===== config.mk =====
export PLATFORM = asap7
export DESIGN_NAME = signed_up_down_counter
export DESIGN_NICKNAME = d
export VERILOG_FILES = /design/src/rtl/signed_cnt_pkg.sv /design/src/rtl/signed_cnt_addsub.sv /design/src/rtl/signed_up_down_counter.sv
export SDC_FILE = /design/constraint.sdc
export NUM_CORES = 1
export LEC_CHECK = 0
export BUFFER_PORTS_ARGS = -buffer_cell BUFx2_ASAP7_75t_R
export CAP_MARGIN = 20
export CORE_UTILIZATION = 50
export CORNER = TC
export DETAILED_ROUTE_END_ITERATION = 6
export HOLD_SLACK_MARGIN = 5.0
export PLACE_DENSITY = 0.8
export SYNTH_ARGS = -nofsm -noshare
export SYNTH_HDL_FRONTEND = slang
export SYNTH_SLANG_ARGS = --single-unit

===== constraint.sdc =====
# times in ps, capacitances in fF
create_clock -name clk -period 1250 [get_ports clk]
set_clock_uncertainty 10 [all_clocks]
set_input_delay 375 -clock clk [delete_from_list [all_inputs] [get_ports clk]]
set_output_delay 375 -clock clk [all_outputs]
set_load 1 [all_outputs]

===== src/rtl/signed_cnt_pkg.sv =====
// Shared op-code and signed range helpers for the signed up/down counter.
// Optional macro SIGNED_CNT_SAT_EN selects saturating arithmetic in signed_cnt_addsub.
package signed_cnt_pkg;

    // Encoding matches the {up, dn} pair so decode is a plain cast.
    typedef enum logic [1:0] {
        HOLD = 2'b00,
        DEC  = 2'b01,
        INC  = 2'b10,
        LOAD = 2'b11
    } op_e;

    function automatic op_e decode_op(input logic up, input logic dn);
        return op_e'({up, dn});
    endfunction

    // Largest and smallest two's complement values for a w-bit word (w <= 63).
    function automatic logic signed [63:0] SMAX(input int w);
        return (64'sd1 <<< (w - 1)) - 64'sd1;
    endfunction

    function automatic logic signed [63:0] SMIN(input int w);
        return -(64'sd1 <<< (w - 1));
    endfunction

endpackage


===== src/rtl/signed_cnt_addsub.sv =====
// WIDTH+1-bit signed add/subtract with overflow detect and wrap/saturate select.
// Saturation is built in when SIGNED_CNT_SAT_EN is defined; otherwise results wrap.
module signed_cnt_addsub
    import signed_cnt_pkg::*;
#(
    parameter int WIDTH = 8
) (
    input  logic [WIDTH-1:0] i_x,
    input  logic [WIDTH-1:0] i_y,
    input  logic             i_sub,
    output logic [WIDTH-1:0] o_res,
    output logic             o_ovf
);

    localparam logic signed [63:0] MAX64 = SMAX(WIDTH);
    localparam logic signed [63:0] MIN64 = SMIN(WIDTH);
    localparam logic [WIDTH-1:0]   MAX_W = MAX64[WIDTH-1:0];
    localparam logic [WIDTH-1:0]   MIN_W = MIN64[WIDTH-1:0];

    logic signed [WIDTH:0] w_x_ext;
    logic signed [WIDTH:0] w_y_ext;
    logic signed [WIDTH:0] w_sum;

    assign w_x_ext = {i_x[WIDTH-1], i_x};
    assign w_y_ext = {i_y[WIDTH-1], i_y};
    assign w_sum   = i_sub ? (w_x_ext - w_y_ext) : (w_x_ext + w_y_ext);

    // The extended result is out of range exactly when its top two bits disagree.
    assign o_ovf = w_sum[WIDTH] ^ w_sum[WIDTH-1];

`ifdef SIGNED_CNT_SAT_EN
    assign o_res = !o_ovf        ? w_sum[WIDTH-1:0] :
                   w_sum[WIDTH]  ? MIN_W            : MAX_W;
`else
    logic w_unused_rails;
    assign w_unused_rails = ^{MAX_W, MIN_W};
    assign o_res = w_sum[WIDTH-1:0];
`endif

endmodule


===== src/rtl/signed_up_down_counter.sv =====
// Registered signed up/down counter with signed step and synchronous load (load wins).
// Define SIGNED_CNT_SAT_EN for saturating increment/decrement instead of wrap-around.
module signed_up_down_counter
    import signed_cnt_pkg::*;
#(
    parameter int WIDTH = 8
) (
    input  logic             clk,
    input  logic             rst,
    input  logic [WIDTH-1:0] a,
    input  logic [WIDTH-1:0] b,
    input  logic             up,
    input  logic             dn,
    output logic [WIDTH-1:0] q
);

    op_e              w_op;
    logic [WIDTH-1:0] w_arith;
    logic             w_ovf;
    logic [WIDTH-1:0] w_q_next;
    logic [WIDTH-1:0] r_q;

    assign w_op = decode_op(up, dn);

    signed_cnt_addsub #(
        .WIDTH (WIDTH)
    ) u_addsub (
        .i_x   (r_q),
        .i_y   (b),
        .i_sub (w_op == DEC),
        .o_res (w_arith),
        .o_ovf (w_ovf)
    );

    logic w_unused_ovf;
    assign w_unused_ovf = w_ovf;

    // NOTE: default assigned first so every path drives w_q_next; no latch is inferred.
    always_comb begin
        w_q_next = r_q;
        unique case (w_op)
            INC,
            DEC:  w_q_next = w_arith;
            LOAD: w_q_next = a;
            default: w_q_next = r_q;
        endcase
    end

    // NOTE: state uses non-blocking assignments; reset is asynchronous active-low.
    always_ff @(posedge clk or negedge rst) begin
        if (!rst) begin
            r_q <= '0;
        end else begin
            r_q <= w_q_next;
        end
    end

    assign q = r_q;

endmodule


===== asap7_excerpts/config.mk =====
# Excerpt of asap7/config.mk
# The design's config.mk overrides what is set with ?=.
export DONT_USE_CELLS          = *x1p*_ASAP7* *xp*_ASAP7*
export DONT_USE_CELLS          += SDF* ICG*
export IO_PLACER_H             ?= M4
export IO_PLACER_V             ?= M5
export MIN_ROUTING_LAYER       ?= M2
export MIN_CLK_ROUTING_LAYER   ?= M4
export MAX_ROUTING_LAYER       ?= M7

===== asap7_excerpts/tech.lef =====
# Excerpt of asap7/lef/asap7_tech_1x_201209.lef
LAYER M2
  TYPE ROUTING ;
  DIRECTION HORIZONTAL ;
  WIDTH 0.018 ;
  PITCH 0.045 0.036 ;
END M2
LAYER M3
  TYPE ROUTING ;
  DIRECTION VERTICAL ;
  PITCH 0.036 ;
  WIDTH 0.018 ;
END M3
LAYER M4
  TYPE ROUTING ;
  DIRECTION HORIZONTAL ;
  PITCH 0.048 ;
  WIDTH 0.024 ;
END M4
LAYER M5
  TYPE ROUTING ;
  DIRECTION VERTICAL ;
  PITCH 0.048 ;
  WIDTH 0.024 ;
END M5
LAYER M6
  TYPE ROUTING ;
  DIRECTION HORIZONTAL ;
  PITCH 0.064 ;
  WIDTH 0.032 ;
END M6
LAYER M7
  TYPE ROUTING ;
  DIRECTION VERTICAL ;
  PITCH 0.064 ;
  WIDTH 0.032 ;
  TYPE ROUTING ;
  DIRECTION VERTICAL ;
END M7
# Excerpt of asap7/lef/asap7sc7p5t_28_R_1x_220121a.lef
SITE asap7sc7p5t
  CLASS CORE ;
  SIZE 0.054 BY 0.270 ;
END asap7sc7p5t

===== asap7_excerpts/setRC.tcl =====
# Excerpt of asap7/setRC.tcl
# kohm/um and fF/um, for estimates until the routed wires are extracted.
set_layer_rc -layer M2 -resistance 4.62311E-02 -capacitance 1.84542E-01
set_layer_rc -layer M3 -resistance 3.63251E-02 -capacitance 1.53955E-01
set_layer_rc -layer M4 -resistance 2.03083E-02 -capacitance 1.89434E-01
set_layer_rc -layer M5 -resistance 1.93005E-02 -capacitance 1.71593E-01
set_layer_rc -layer M6 -resistance 1.18619E-02 -capacitance 1.76146E-01
set_layer_rc -layer M7 -resistance 1.25311E-02 -capacitance 1.47030E-01
set_wire_rc -signal -resistance 3.23151E-02 -capacitance 1.73323E-01
set_wire_rc -clock -resistance 5.13971E-02 -capacitance 1.44549E-01

===== asap7_excerpts/cells.lib =====
/* An excerpt, not the whole library; the values are those that the flow read. Cells: for some kinds
   of gate, the type with the most total area after synthesis (run 1). It also covers part of the
   worst setup path after synthesis (run 1). Delay tables are given for some arcs of that path, cut
   to the rows and columns near its slews and loads. Where several tables fit an arc's edges, the
   slowest sets its delay; tables that set no delay on this path are left out. Units and nominal
   conditions, the same in each file, are given once. Everything else is left out. */
/* asap7/lib/NLDM/asap7sc7p5t_AO_RVT_TT_nldm_211120.lib.gz */
library (asap7sc7p5t_AO_RVT_TT_nldm_211120) {
  delay_model : table_lookup;
  capacitive_load_unit (1,ff);
  leakage_power_unit : "1pW";
  time_unit : "1ps";
  voltage_unit : "1V";
  nom_temperature : 25;
  nom_voltage : 0.7;
  operating_conditions (PVT_0P7V_25C) {
    process : 1;
    temperature : 25;
    voltage : 0.7;
  }
  lu_table_template (delay_template_7x7_x1) {
    variable_1 : input_net_transition;
    variable_2 : total_output_net_capacitance;
  }
  cell (AO21x1_ASAP7_75t_R) {
    area : 0.08748;
    pin (Y) {
      direction : output;
      function : "(A1 * A2) + (B)";
      timing () {
        related_pin : "A1";
        timing_sense : positive_unate;
        timing_type : combinational;
        cell_rise (delay_template_7x7_x1) {
          index_1 ("5, 10, 20, 40");
          index_2 ("0.72, 1.44");
          values ( \
            "16.8285, 20.1315", \
            "17.9467, 21.2481", \
            "20.0007, 23.3056", \
            "23.2077, 26.5691" \
          );
        }
      }
    }
    pin (A1) {
      direction : input;
      capacitance : 0.556025;
      rise_capacitance : 0.556025;
      fall_capacitance : 0.547479;
    }
    pin (A2) {
      direction : input;
      capacitance : 0.57002;
      rise_capacitance : 0.57002;
      fall_capacitance : 0.56961;
    }
    pin (B) {
      direction : input;
      capacitance : 0.570737;
      rise_capacitance : 0.56451;
      fall_capacitance : 0.570737;
    }
  }
}
/* asap7/lib/NLDM/asap7sc7p5t_INVBUF_RVT_TT_nldm_220122.lib.gz */
library (asap7sc7p5t_INVBUF_RVT_TT_nldm_211120) {
  lu_table_template (delay_template_7x7_x1) {
    variable_1 : input_net_transition;
    variable_2 : total_output_net_capacitance;
  }
  cell (BUFx12f_ASAP7_75t_R) {
    area : 0.26244;
    pin (Y) {
      direction : output;
      function : "A";
      timing () {
        related_pin : "A";
        timing_sense : positive_unate;
        timing_type : combinational;
        cell_fall (delay_template_7x7_x1) {
          index_1 ("5, 10");
          index_2 ("5.76, 11.52, 23.04");
          values ( \
            "16.2531, 18.6136, 22.5512", \
            "18.1214, 20.4883, 24.4453" \
          );
        }
      }
    }
    pin (A) {
      direction : input;
      capacitance : 2.34288;
      rise_capacitance : 2.34288;
      fall_capacitance : 2.34141;
    }
  }
  cell (INVx1_ASAP7_75t_R) {
    area : 0.04374;
    pin (Y) {
      direction : output;
      function : "!A";
      timing () {
        related_pin : "A";
        timing_sense : negative_unate;
        timing_type : combinational;
        cell_fall (delay_template_7x7_x1) {
          index_1 ("40, 80, 160");
          index_2 ("0.72, 1.44, 2.88");
          values ( \
            "13.269, 17.8226, 24.5832", \
            "17.3575, 23.7179, 33.1966", \
            "22.5185, 31.2389, 44.3655" \
          );
        }
      }
    }
    pin (A) {
      direction : input;
      capacitance : 0.619928;
      rise_capacitance : 0.619928;
      fall_capacitance : 0.619647;
    }
  }
}
/* asap7/lib/NLDM/asap7sc7p5t_OA_RVT_TT_nldm_211120.lib.gz */
library (asap7sc7p5t_OA_RVT_TT_nldm_211120) {
  lu_table_template (delay_template_7x7_x1) {
    variable_1 : input_net_transition;
    variable_2 : total_output_net_capacitance;
  }
  cell (OA21x2_ASAP7_75t_R) {
    area : 0.10206;
    pin (Y) {
      direction : output;
      function : "(A1 * B) + (A2 * B)";
      timing () {
        related_pin : "A2";
        timing_sense : positive_unate;
        timing_type : combinational;
        cell_fall (delay_template_7x7_x1) {
          index_1 ("5, 10, 20");
          index_2 ("1.44, 2.88");
          values ( \
            "23.7496, 27.2029", \
            "25.1128, 28.5773", \
            "28.2634, 31.7266" \
          );
        }
      }
    }
    pin (A1) {
      direction : input;
      capacitance : 0.554684;
      rise_capacitance : 0.547145;
      fall_capacitance : 0.554684;
    }
    pin (A2) {
      direction : input;
      capacitance : 0.584891;
      rise_capacitance : 0.583924;
      fall_capacitance : 0.584891;
    }
    pin (B) {
      direction : input;
      capacitance : 0.572654;
      rise_capacitance : 0.572654;
      fall_capacitance : 0.565111;
    }
  }
}
/* asap7/lib/NLDM/asap7sc7p5t_SEQ_RVT_TT_nldm_220123.lib */
library (asap7sc7p5t_SEQ_RVT_TT_nldm_220123) {
  cell (DFFASRHQNx1_ASAP7_75t_R) {
    area : 0.37908;
    leakage_power () {
      value : 288.555;
    }
    pin (QN) {
      direction : output;
      function : "IQN";
    }
    pin (CLK) {
      direction : input;
      capacitance : 0.462899;
      rise_capacitance : 0.462899;
      fall_capacitance : 0.461096;
    }
    pin (D) {
      direction : input;
      capacitance : 0.561679;
      rise_capacitance : 0.561679;
      fall_capacitance : 0.558755;
    }
    pin (RESETN) {
      direction : input;
      capacitance : 0.73979;
      rise_capacitance : 0.73979;
      fall_capacitance : 0.737324;
    }
    pin (SETN) {
      direction : input;
      capacitance : 1.07945;
      rise_capacitance : 1.07724;
      fall_capacitance : 1.07945;
    }
    ff (IQN,IQNN) {
      clear : "!SETN";
      clocked_on : "CLK";
      next_state : "!D";
      preset : "!RESETN";
    }
  }
}
/* asap7/lib/NLDM/asap7sc7p5t_SIMPLE_RVT_TT_nldm_211120.lib.gz */
library (asap7sc7p5t_SIMPLE_RVT_TT_nldm_211120) {
  lu_table_template (delay_template_7x7_x1) {
    variable_1 : input_net_transition;
    variable_2 : total_output_net_capacitance;
  }
  cell (MAJx2_ASAP7_75t_R) {
    area : 0.13122;
    leakage_power () {
      value : 196.641;
    }
    pin (Y) {
      direction : output;
      function : "(A * B) + (A * C) + (B * C)";
      timing () {
        related_pin : "B";
        timing_sense : positive_unate;
        timing_type : combinational;
        when : "(A * !C)";
        cell_fall (delay_template_7x7_x1) {
          index_1 ("20, 40");
          index_2 ("1.44, 2.88");
          values ( \
            "32.8872, 36.4411", \
            "39.22, 42.7396" \
          );
        }
      }
    }
    pin (A) {
      direction : input;
      capacitance : 0.597618;
      rise_capacitance : 0.597254;
      fall_capacitance : 0.597618;
    }
    pin (B) {
      direction : input;
      capacitance : 1.12771;
      rise_capacitance : 1.11877;
      fall_capacitance : 1.12771;
    }
    pin (C) {
      direction : input;
      capacitance : 0.95901;
      rise_capacitance : 0.95901;
      fall_capacitance : 0.958178;
    }
  }
  cell (OR4x1_ASAP7_75t_R) {
    area : 0.10206;
    pin (Y) {
      direction : output;
      function : "(A) + (B) + (C) + (D)";
      timing () {
        related_pin : "C";
        timing_sense : positive_unate;
        timing_type : combinational;
        cell_fall (delay_template_7x7_x1) {
          index_1 ("10, 20");
          index_2 ("0.72, 1.44, 2.88");
          values ( \
            "37.0221, 41.0928, 47.6996", \
            "39.0437, 43.1296, 49.7185" \
          );
        }
      }
    }
    pin (A) {
      direction : input;
      capacitance : 0.596175;
      rise_capacitance : 0.596175;
      fall_capacitance : 0.592498;
    }
    pin (B) {
      direction : input;
      capacitance : 0.551855;
      rise_capacitance : 0.541074;
      fall_capacitance : 0.551855;
    }
    pin (C) {
      direction : input;
      capacitance : 0.547777;
      rise_capacitance : 0.537029;
      fall_capacitance : 0.547777;
    }
    pin (D) {
      direction : input;
      capacitance : 0.567232;
      rise_capacitance : 0.554792;
      fall_capacitance : 0.567232;
    }
  }
  cell (XNOR2x2_ASAP7_75t_R) {
    area : 0.16038;
    leakage_power () {
      value : 236.537;
    }
    pin (Y) {
      direction : output;
      function : "(A * B) + (!A * !B)";
      timing () {
        related_pin : "B";
        timing_sense : negative_unate;
        timing_type : combinational;
        when : "!A";
        cell_fall (delay_template_7x7_x1) {
          index_1 ("10, 20");
          index_2 ("1.44, 2.88, 5.76");
          values ( \
            "35.6131, 39.2336, 45.1802", \
            "38.2382, 41.883, 47.8217" \
          );
        }
      }
    }
    pin (A) {
      direction : input;
      capacitance : 0.972655;
      rise_capacitance : 0.968393;
      fall_capacitance : 0.972655;
    }
    pin (B) {
      direction : input;
      capacitance : 0.940348;
      rise_capacitance : 0.940348;
      fall_capacitance : 0.83577;
    }
  }
}

==> Word-level counts from Yosys, hierarchy flattened <==
Index checks and enable logic that the tools add are counted.
{ "classes": {"addsub": 2, "eq_ne": 3, "mux": 2, "reduce_logical": 2} }
{ "op_table": {"columns": ["operator", "n"], "rows": [
  ["one-hot mux 8 bit (2 select lines)", 1],
  ["adder 8 bit", 1],
  ["2-to-1 mux 8 bit", 1],
  ["subtractor 8 bit", 1],
  ["equality test 2 bit, second input constant", 2],
  ["equality test 2 x 1 -> 1 bit, second input constant", 1],
  ["nonzero test 2 bit", 1],
  ["OR reduction 2 bit", 1]
]} }
{ "word_totals": {"ff_bits": 8, "inputBits": 20, "out_inout_bits": 8, "wordCells": 10} }

==> Depth between registers and ports, before layout <==
Gate-level depths: netlist (run 1).
{ "depth": {"ltp_word": 3, "ltp_mapped": 11, "ltp_nobuf": 10} }

==> Hierarchy <==
From an unflattened synthesis (run 1), not the netlist that was laid out.
{ "unflattened": {"cells_unflattened": 144, "area_unflattened_um2": 17.379} }
{ "modules_own_cells": {"columns": ["mod", "instances", "cells_per_inst", "area_per_inst_um2", "seq_area_each_um2"], "rows": [
  ["signed_cnt_addsub", 1, 74, 8.938, 0.000],
  ["signed_up_down_counter", 1, 70, 8.442, 3.033]
]} }

==> Worst setup path before layout (run 1) <==
OpenSTA, ideal clock, no wires.
{ "synth_path": {"path_kind": "input -> register", "from": "input port up", "to": "register r_q[6], in the netlist q[6]", "setup_ps": 8.5, "t_arrival_ps": 672.7, "required_time_ps": 1231.5, "slack_ps": 558.8, "path_stages": 11, "path_buffers": 1, "cell_sequence": "BUFx12f -> INVx8 -> AO21x1 -> XNOR2x2 -> FAx1 -> INVx1 -> MAJx2 -> OA21x2 -> OA31x2 -> OR4x1 -> OA211x2"} }
{ "synth_between": {"elab_chain_len": 3, "elab_cells_between_ends": 7, "classes_between": "eq/ne: 3; mux: 2; reduce/logical: 2"} }
{ "synth_lines": {"columns": ["element", "line", "source"], "rows": [
  ["from (decl)", "signed_up_down_counter.sv:12", "input logic up,"],
  ["equality test 2 x 1 -> 1 bit / equality test 2 bit (equally long branches)", "signed_up_down_counter.sv:30, signed_up_down_counter.sv:41", null],
  ["2-to-1 mux 8 bit / OR reduction 2 bit (equally long branches)", "signed_cnt_addsub.sv:26, signed_up_down_counter.sv:41", null],
  ["one-hot mux 8 bit (2 select lines) / nonzero test 2 bit (equally long branches)", null, null],
  ["to (signal assigned)", "signed_up_down_counter.sv:54", "r_q <= w_q_next;"],
  ["to (decl)", "signed_up_down_counter.sv:21", "logic [WIDTH-1:0] r_q;"]
]} }
Parallel ways exist; a longest one is shown, timed or not.
A chain may end at the register's enable or synchronous reset.

==> Worst setup path after layout (run 1) <==
Ends and elaborated chain as after synthesis.

==> The excerpt's cells in the synthesized netlist (run 1) <==
{ "synth_cell_usage": {"columns": ["cell_type", "n", "total_area_um2"], "rows": [
  ["DFFASRHQNx1", 8, 3.033],
  ["XNOR2x2", 10, 1.604],
  ["MAJx2", 10, 1.312],
  ["INVx1", 19, 0.831],
  ["AO21x1", 9, 0.787],
  ["OA21x2", 6, 0.612],
  ["OR4x1", 4, 0.408],
  ["BUFx12f", 1, 0.262],
  ["types not in the excerpt (25)", 69, 7.902],
  ["all cells", 136, 16.752]
]} }

==> Cell delays on the worst setup path before layout (run 1) <==
OpenSTA, ideal clock, no wires.
{ "synth_path_start": {"path_kind": "input -> register", "port_arrival_ps": 375.0} }
{ "synth_path_arcs": {"columns": ["cell_type", "pins", "edge_in_out", "input_transition_ps", "load_fF", "arc_delay_ps", "t_out_ps"], "rows": [
  ["BUFx12f", "A to Y", "fall to fall", 0.0, 10.57, 16.4, 391.4],
  ["INVx8", "A to Y", "fall to rise", 11.6, 6.35, 9.4, 400.8],
  ["AO21x1", "A1 to Y", "rise to rise", 10.7, 0.94, 19.1, 419.9],
  ["XNOR2x2", "B to Y", "rise to fall", 12.8, 2.47, 38.9, 458.8],
  ["FAx1", "B to CON", "fall to rise", 15.5, 1.74, 32.0, 490.8],
  ["INVx1", "A to Y", "rise to fall", 54.0, 2.10, 23.4, 514.2],
  ["MAJx2", "B to Y", "fall to fall", 26.2, 2.12, 36.5, 550.7],
  ["OA21x2", "A2 to Y", "fall to fall", 15.2, 1.06, 25.8, 576.6],
  ["OA31x2", "A3 to Y", "fall to fall", 10.3, 1.55, 25.3, 601.9],
  ["OR4x1", "C to Y", "fall to fall", 13.8, 0.39, 35.9, 637.8],
  ["OA211x2", "B to Y", "fall to fall", 11.7, 0.56, 34.9, 672.7]
]} }
{ "synth_capture": {"t_arrival_ps": 672.7, "required_time_ps": 1231.5, "slack_ps": 558.8} }

==> flow_summary.ini, run 1 <==
[yosys]
synth_commonest_cells = INVx1, MAJx2, NAND2x1, XNOR2x2, AO21x1
yosysMostFrequentCell = INVx1
synth_warnings = 1
synth_area_leaders = DFFASRHQNx1, XNOR2x2, MAJx2, NAND2x1, INVx1
yosysTopAreaCell = DFFASRHQNx1
synth-seq-cells = 8
synth-seq-area-share = 0.1810
synth_area_per_cell_um2 = 0.1232
postSynth.asyncResetShare = 1.000
synthesis.area_um2 = 16.75
ys_types = 33
ys.flop_type = DFFASRHQNx1
synth_top_area_share = 0.1810
synthCells = 136

[cts]
ctsHoldBuffers = 0
htree_levels = 1
cts_setup_buffers = 0
root_buffer = BUFx2
cts_buffers = 3
clk_pin_slew_worst_paths_ps = 16
cts_tree = built
cts_resized = 0
clkLatencyLatePin_ps = 39
numClockSinks = 8
clock_path_buffers = 2

[timing]
max_freq_ghz = 1.445
fin_hold_ws_ps = 58.95
worstMarginPinSlew_ps = 82.54
rsz0062_at_grt = false
setup_viol = 0
period_needed_ps = 692.2
min_period_over_period = 0.5538
finalSetupTns_ps = 0
hold_violations = 0
relSlewSlack = 0.7421
drv_slew = 0

[global_routing]
grt_max_degree = 15
grt_overflow = 0
grt_pass1_vias = 1366
grt_use_total = 0.07599
grt_pass1_wl_um = 572

[layout]
nets = 193
diodes = 0
post-route-util = 0.6181
layout-drive-gt1-share = 0.4412
area.growth.synth_to_final_pct = 19.76
largest_reg_flops = 8

[floorplanning]
fp.dieArea_um2 = 60.65
rows = 21
start_util = 0.5162
fp.dieH_um = 7.788
core_um2 = 32.46
die_w_um = 7.788
num_io_pins = 28

[power_and_ir_drop]
ir_drop_uv = 2047
p_leak_nw = 12.82
cellPowerDensity_nw_per_um2 = 3574

[critical_path]
cp.arrival_ps = 716
crit_buf_inv = 3
worstPathCellList = BUFx2 -> INVx8 -> AO21x1 -> XNOR2x2 -> FAx1 -> INVx1 -> MAJx2 -> OA21x2 -> OA31x2 -> OR4x1 -> OA211x2
slowest_stage = XNOR2x2
endpoint_kind = register
required_ps = 1274
crit_path_max_incr_delay_ps = 41
path_max_fanout = 10
criticalPathCategory = in2reg
crit_family = compound AO/OA/AOI/OAI gates
cp-start-kind = primary input

[drt]
vias_per_cell = 6.656
drt_iter0_drc = 25
post_drt_wl_per_cell_um = 1.675
drtPass1Iterations = 2
antenna_left = 0
wl_um = 355
route.vias.total = 1411
drc = 0

[run]
max_cap_viol_count = 0

[hold_path]
hold_path.class = reg2reg

[placement]
hpwl_um = 294.6
place.gp.congestion = 0.5082
portBuffers = 27

[run_status]
status = finished clean
==> placed cells by master (no fill, tap or decap) <==
| cell type | n |
|---|---|
| AO211x2 | 1 |
| OA211x2 | 4 |
| AO32x1 | 2 |
| OAI22x1 | 4 |
| AND2x2 | 4 |
| NAND2x1 | 10 |
| XOR2x2 | 3 |
| AOI22x1 | 1 |
| AO222x2 | 1 |
| BUFx2 | 30 |
| OR4x1 | 4 |
| OA21x2 | 6 |
| INVx2 | 1 |
| NOR2x1 | 8 |
| AND4x1 | 2 |
| OR4x2 | 1 |
| AO21x1 | 9 |
| MAJx2 | 10 |
| XNOR2x2 | 10 |
| FAx1 | 1 |
| DFFASRHQNx1 | 8 |
| OA31x2 | 2 |
| AOI221x1 | 1 |
| INVx8 | 1 |
| AOI211x1 | 2 |
| OR2x2 | 1 |
| OAI21x1 | 5 |
| TIEHIx1 | 8 |
| INVx1 | 19 |
| AO221x1 | 2 |
| OR3x1 | 4 |
| AND3x1 | 5 |
==> final timing paths <==
path | startpoint | to | slack [ps] | cells after the start
max | up | q[6]$_DFFE_PN0P_ | 558 | 11
min | q[2]$_DFFE_PN0P_ | q[2]$_DFFE_PN0P_ | 59 | 1
max reg2reg | q[0]$_DFFE_PN0P_ | q[6]$_DFFE_PN0P_ | 913 | 8
min reg2reg | q[2]$_DFFE_PN0P_ | q[2]$_DFFE_PN0P_ | 59 | 1
max in group asynchronous | rst | q[1]$_DFFE_PN0P_ | 894 | 1
min in group asynchronous | rst | q[6]$_DFFE_PN0P_ | 320 | 1
==> worst register-to-register path: cells and delay by family (launching register included) <==
family / cells / stage delay [ps]
AO/OA/AOI/OAI: 3 / 88
adder cells (fa/ha/maj): 2 / 71
buffers and inverters: 1 / 25
flip-flops: 1 / 69
AND/OR/NAND/NOR: 2 / 70
==> routing by layer <==
layer / part of all wire / global-route usage / vias up / wire length [um]
M1: - / - / 541 / -
M2: 0.32 / 0.1327 / 764 / 113
M3: 0.53 / 0.1751 / 86 / 188
M4: 0.096 / 0.02871 / 20 / 34
M5: 0.054 / 0.03270 / 0 / 19
M6: 0 / 0 / 0 / 0
M7: 0 / 0 / - / 0
==> kinds of logic after synthesis <==
| group | after synthesis | share of synthesized area |
|---|---|---|
| other | 1 | 0.002611 |
| DFF | 8 | 0.1810 |
| xor gates and xnor gates | 13 | 0.1245 |
| AOI/OAI and AO/OA | 40 | 0.3046 |
| adders and majority gates | 11 | 0.09051 |
| buffers and inverters | 24 | 0.08616 |
| and+or+nand+nor | 39 | 0.2106 |
==> layout make-up <==
type                            count  area (um^2)
Clock buffer                        3       0.2187
Fill cell                         189        12.39
Inverter                           21        1.035
Multi-Input combinational cell    103        12.23
Sequential cell                     8        3.033
Tap cell                           42        1.225
Tie cell                            8       0.3499
Timing Repair Buffer               27        1.968
==> where the power goes <==
part	internal [mW]	switching (mW)
sequential	0.0120	0.00516
clock	0.00246	0.00281
combinational	0.0259	0.0234
==> stage by stage <==
stage          instances  setup WS [ps]  total power [mW]  instance area, um^2
2_1_floorplan        143          558.8           0.05820                17.06
3_3_place_gp         209          528.0           0.06568                19.84
3_5_place_dp         209          517.4           0.06656                19.84
4_1_cts              212          559.6           0.07195                20.06
5_1_grt              212          552.7           0.07445                20.06
6_report             212          557.8           0.07171                20.06
No activity file was read; power rests on OpenSTA's default activity.
==> run 2, diff against run 1 <==
--- a/config.mk
+++ b/config.mk
@@ -11,7 +11,7 @@
 export CORNER = TC
 export DETAILED_ROUTE_END_ITERATION = 6
 export HOLD_SLACK_MARGIN = 5.0
-export PLACE_DENSITY = 0.8
+export PLACE_DENSITY = 0.83
 export SYNTH_ARGS = -nofsm -noshare
 export SYNTH_HDL_FRONTEND = slang
 export SYNTH_SLANG_ARGS = --single-unit
==> constraint.sdc (replaced) <==
# times in ps, capacitances in fF
create_clock -name clk -period 570 [get_ports clk]
set_clock_uncertainty 10 [all_clocks]
set_input_delay 171 -clock clk [delete_from_list [all_inputs] [get_ports clk]]
set_output_delay 171 -clock clk [all_outputs]
set_load 1 [all_outputs]
==> run 2 against run 1 <==
Against the previous run: count of clock-buffer cells in the layout unchanged; combinational power up 120%; global-route usage rose by 0.32 points; critical path depth unchanged; non-clock buffer count unchanged; first-iteration DRC count is 8.0% higher; register-to-register slack worse by 680 ps; final cell count unchanged; sequential power increased by 120%; hold slack worse by 0.11 ps; flip-flop and latch count did not move; wire length is 2.8% higher.
==> flow_summary.ini, run 2 (same netlist as run 1, synthesis figures left out) <==
[drt]
vias_per_cell = 6.623
route.vias.total = 1404
post_drt_wl_per_cell_um = 1.722
drt_iter0_drc = 27
wl_m2_um = 122
route.m4.wl_um = 31
drc = 0
wl_um = 365
wl_m3_um = 199
antenna_left = 0
drtPass1Iterations = 2

[hold_path]
hp-start = q[2]$_DFFE_PN0P_
hold_path.class = reg2reg

[layout]
nets = 193
most-common-layout-cells = BUFx2, INVx1, XNOR2x2, NAND2x1, MAJx2
fillCellCount = 182
layout-drive-gt1-share = 0.4412
diodes = 0
area.growth.synth_to_final_pct = 19.76
largest_reg_flops = 8
final_common_cell = BUFx2
final_area_um2 = 20.06

[power_and_ir_drop]
p_leak_nw = 12.82
pwr-share-comb = 0.686
p_sw_frac = 0.4397
power.internal_mw = 0.08854
pwr-share-seq = 0.240
cellPowerDensity_nw_per_um2 = 7877
switchingPower_mw = 0.06948
p_clk_frac = 0.074
power_mw = 0.1580
ir_drop_uv = 4370

[cts]
cts_resized = 0
root_buffer = BUFx2
cts_tree = built
clock_path_buffers = 2
htree_levels = 1
cts_buffers = 3
clk_pin_slew_worst_paths_ps = 17
cts_setup_buffers = 0
ctsHoldBuffers = 0
clkLatencyLatePin_ps = 39
numClockSinks = 8

[critical_path]
setup.worst_path.start = up
criticalPathCategory = in2reg
slowest_stage = XNOR2x2
r2r_setup_slack_ps = 232
path_max_fanout = 10
regToRegStartpoint = q[0]$_DFFE_PN0P_
endpoint_kind = register
cp-start-kind = primary input
cp.arrival_ps = 511
crit_path_max_incr_delay_ps = 40
worstPathCellList = BUFx2 -> INVx8 -> AO21x1 -> XNOR2x2 -> FAx1 -> INVx1 -> MAJx2 -> OA21x2 -> OA31x2 -> OR4x1 -> OA211x2
crit_family = compound AO/OA/AOI/OAI gates
crit_buf_inv = 3
required_ps = 593

[placement]
dpl_cell_area_um2 = 19.84
hpwl_um = 300.8
portBuffers = 27
pre_cts_slack_ps = 43.46
place.gp.congestion = 0.4975

[timing]
max_freq_ghz = 2.051
setup_viol = 0
hold_violations = 0
period_needed_ps = 487.5
min_period_over_period = 0.8553
fin_hold_ws_ps = 58.83
drv_slew = 0
worst_slack_ps = 82.48
rsz0062_at_grt = false
finalSetupTns_ps = 0
worstMarginPinSlew_ps = 83.88
relSlewSlack = 0.7379

[floorplanning]
start_util = 0.5162
fp.dieArea_um2 = 60.65
num_io_pins = 28
die_w_um = 7.788
fp.dieH_um = 7.788
rows = 21
core_um2 = 32.46

[global_routing]
grt_pass1_vias = 1392
grt_pass1_wl_um = 605
grt_max_degree = 15
grt_use_total = 0.07917
grt_overflow = 0

[run]
max_cap_viol_count = 0

[run_status]
status = finished clean
run 2: final timing paths:
check | end | cells past startpoint
worst max-delay path | q[6]$_DFFE_PN0P_ | 11
worst min-delay path | q[2]$_DFFE_PN0P_ | 1
worst max register to register | q[6]$_DFFE_PN0P_ | 8
worst min register to register | q[2]$_DFFE_PN0P_ | 1
max in group asynchronous | q[2]$_DFFE_PN0P_ | 1
min in group asynchronous | q[7]$_DFFE_PN0P_ | 1
run 2: cell type report:
class	instances	area [um^2]	share of cell area
clock buffer	3	0.2187	0.01090
inverter	21	1.035	0.05160
multi-input combinational	103	12.23	0.6097
sequential	8	3.033	0.1512
tap	42	1.225	0.06105
tie	8	0.3499	0.01744
timing repair buffer	27	1.968	0.09811
run 2: power groups by stage:
stage          Combinational [mW]  Clock, mW  Sequential (mW)
6_report                    0.108     0.0117           0.0379
5_1_grt                     0.113     0.0122           0.0384
4_1_cts                     0.108     0.0118           0.0378
3_5_place_dp                0.108          0           0.0381
3_3_place_gp                0.106          0           0.0378
2_1_floorplan              0.0939          0           0.0337
run 2: layer usage:
layer | vias up | global-route usage | part of all wire
M1 | 541 | - | -
M2 | 760 | 0.1535 | 0.33
M3 | 88 | 0.1864 | 0.55
M4 | 15 | 0.02311 | 0.085
M5 | 0 | 0.01817 | 0.033
M6 | 0 | 0 | 0
M7 | - | 0 | 0
run 2: per-stage QoR:
stage,utilization,std cells
2_1_floorplan,-,143
3_3_place_gp,0.6114,209
3_5_place_dp,0.6114,209
4_1_cts,0.6181,212
5_1_grt,0.6181,212
6_report,0.6181,212
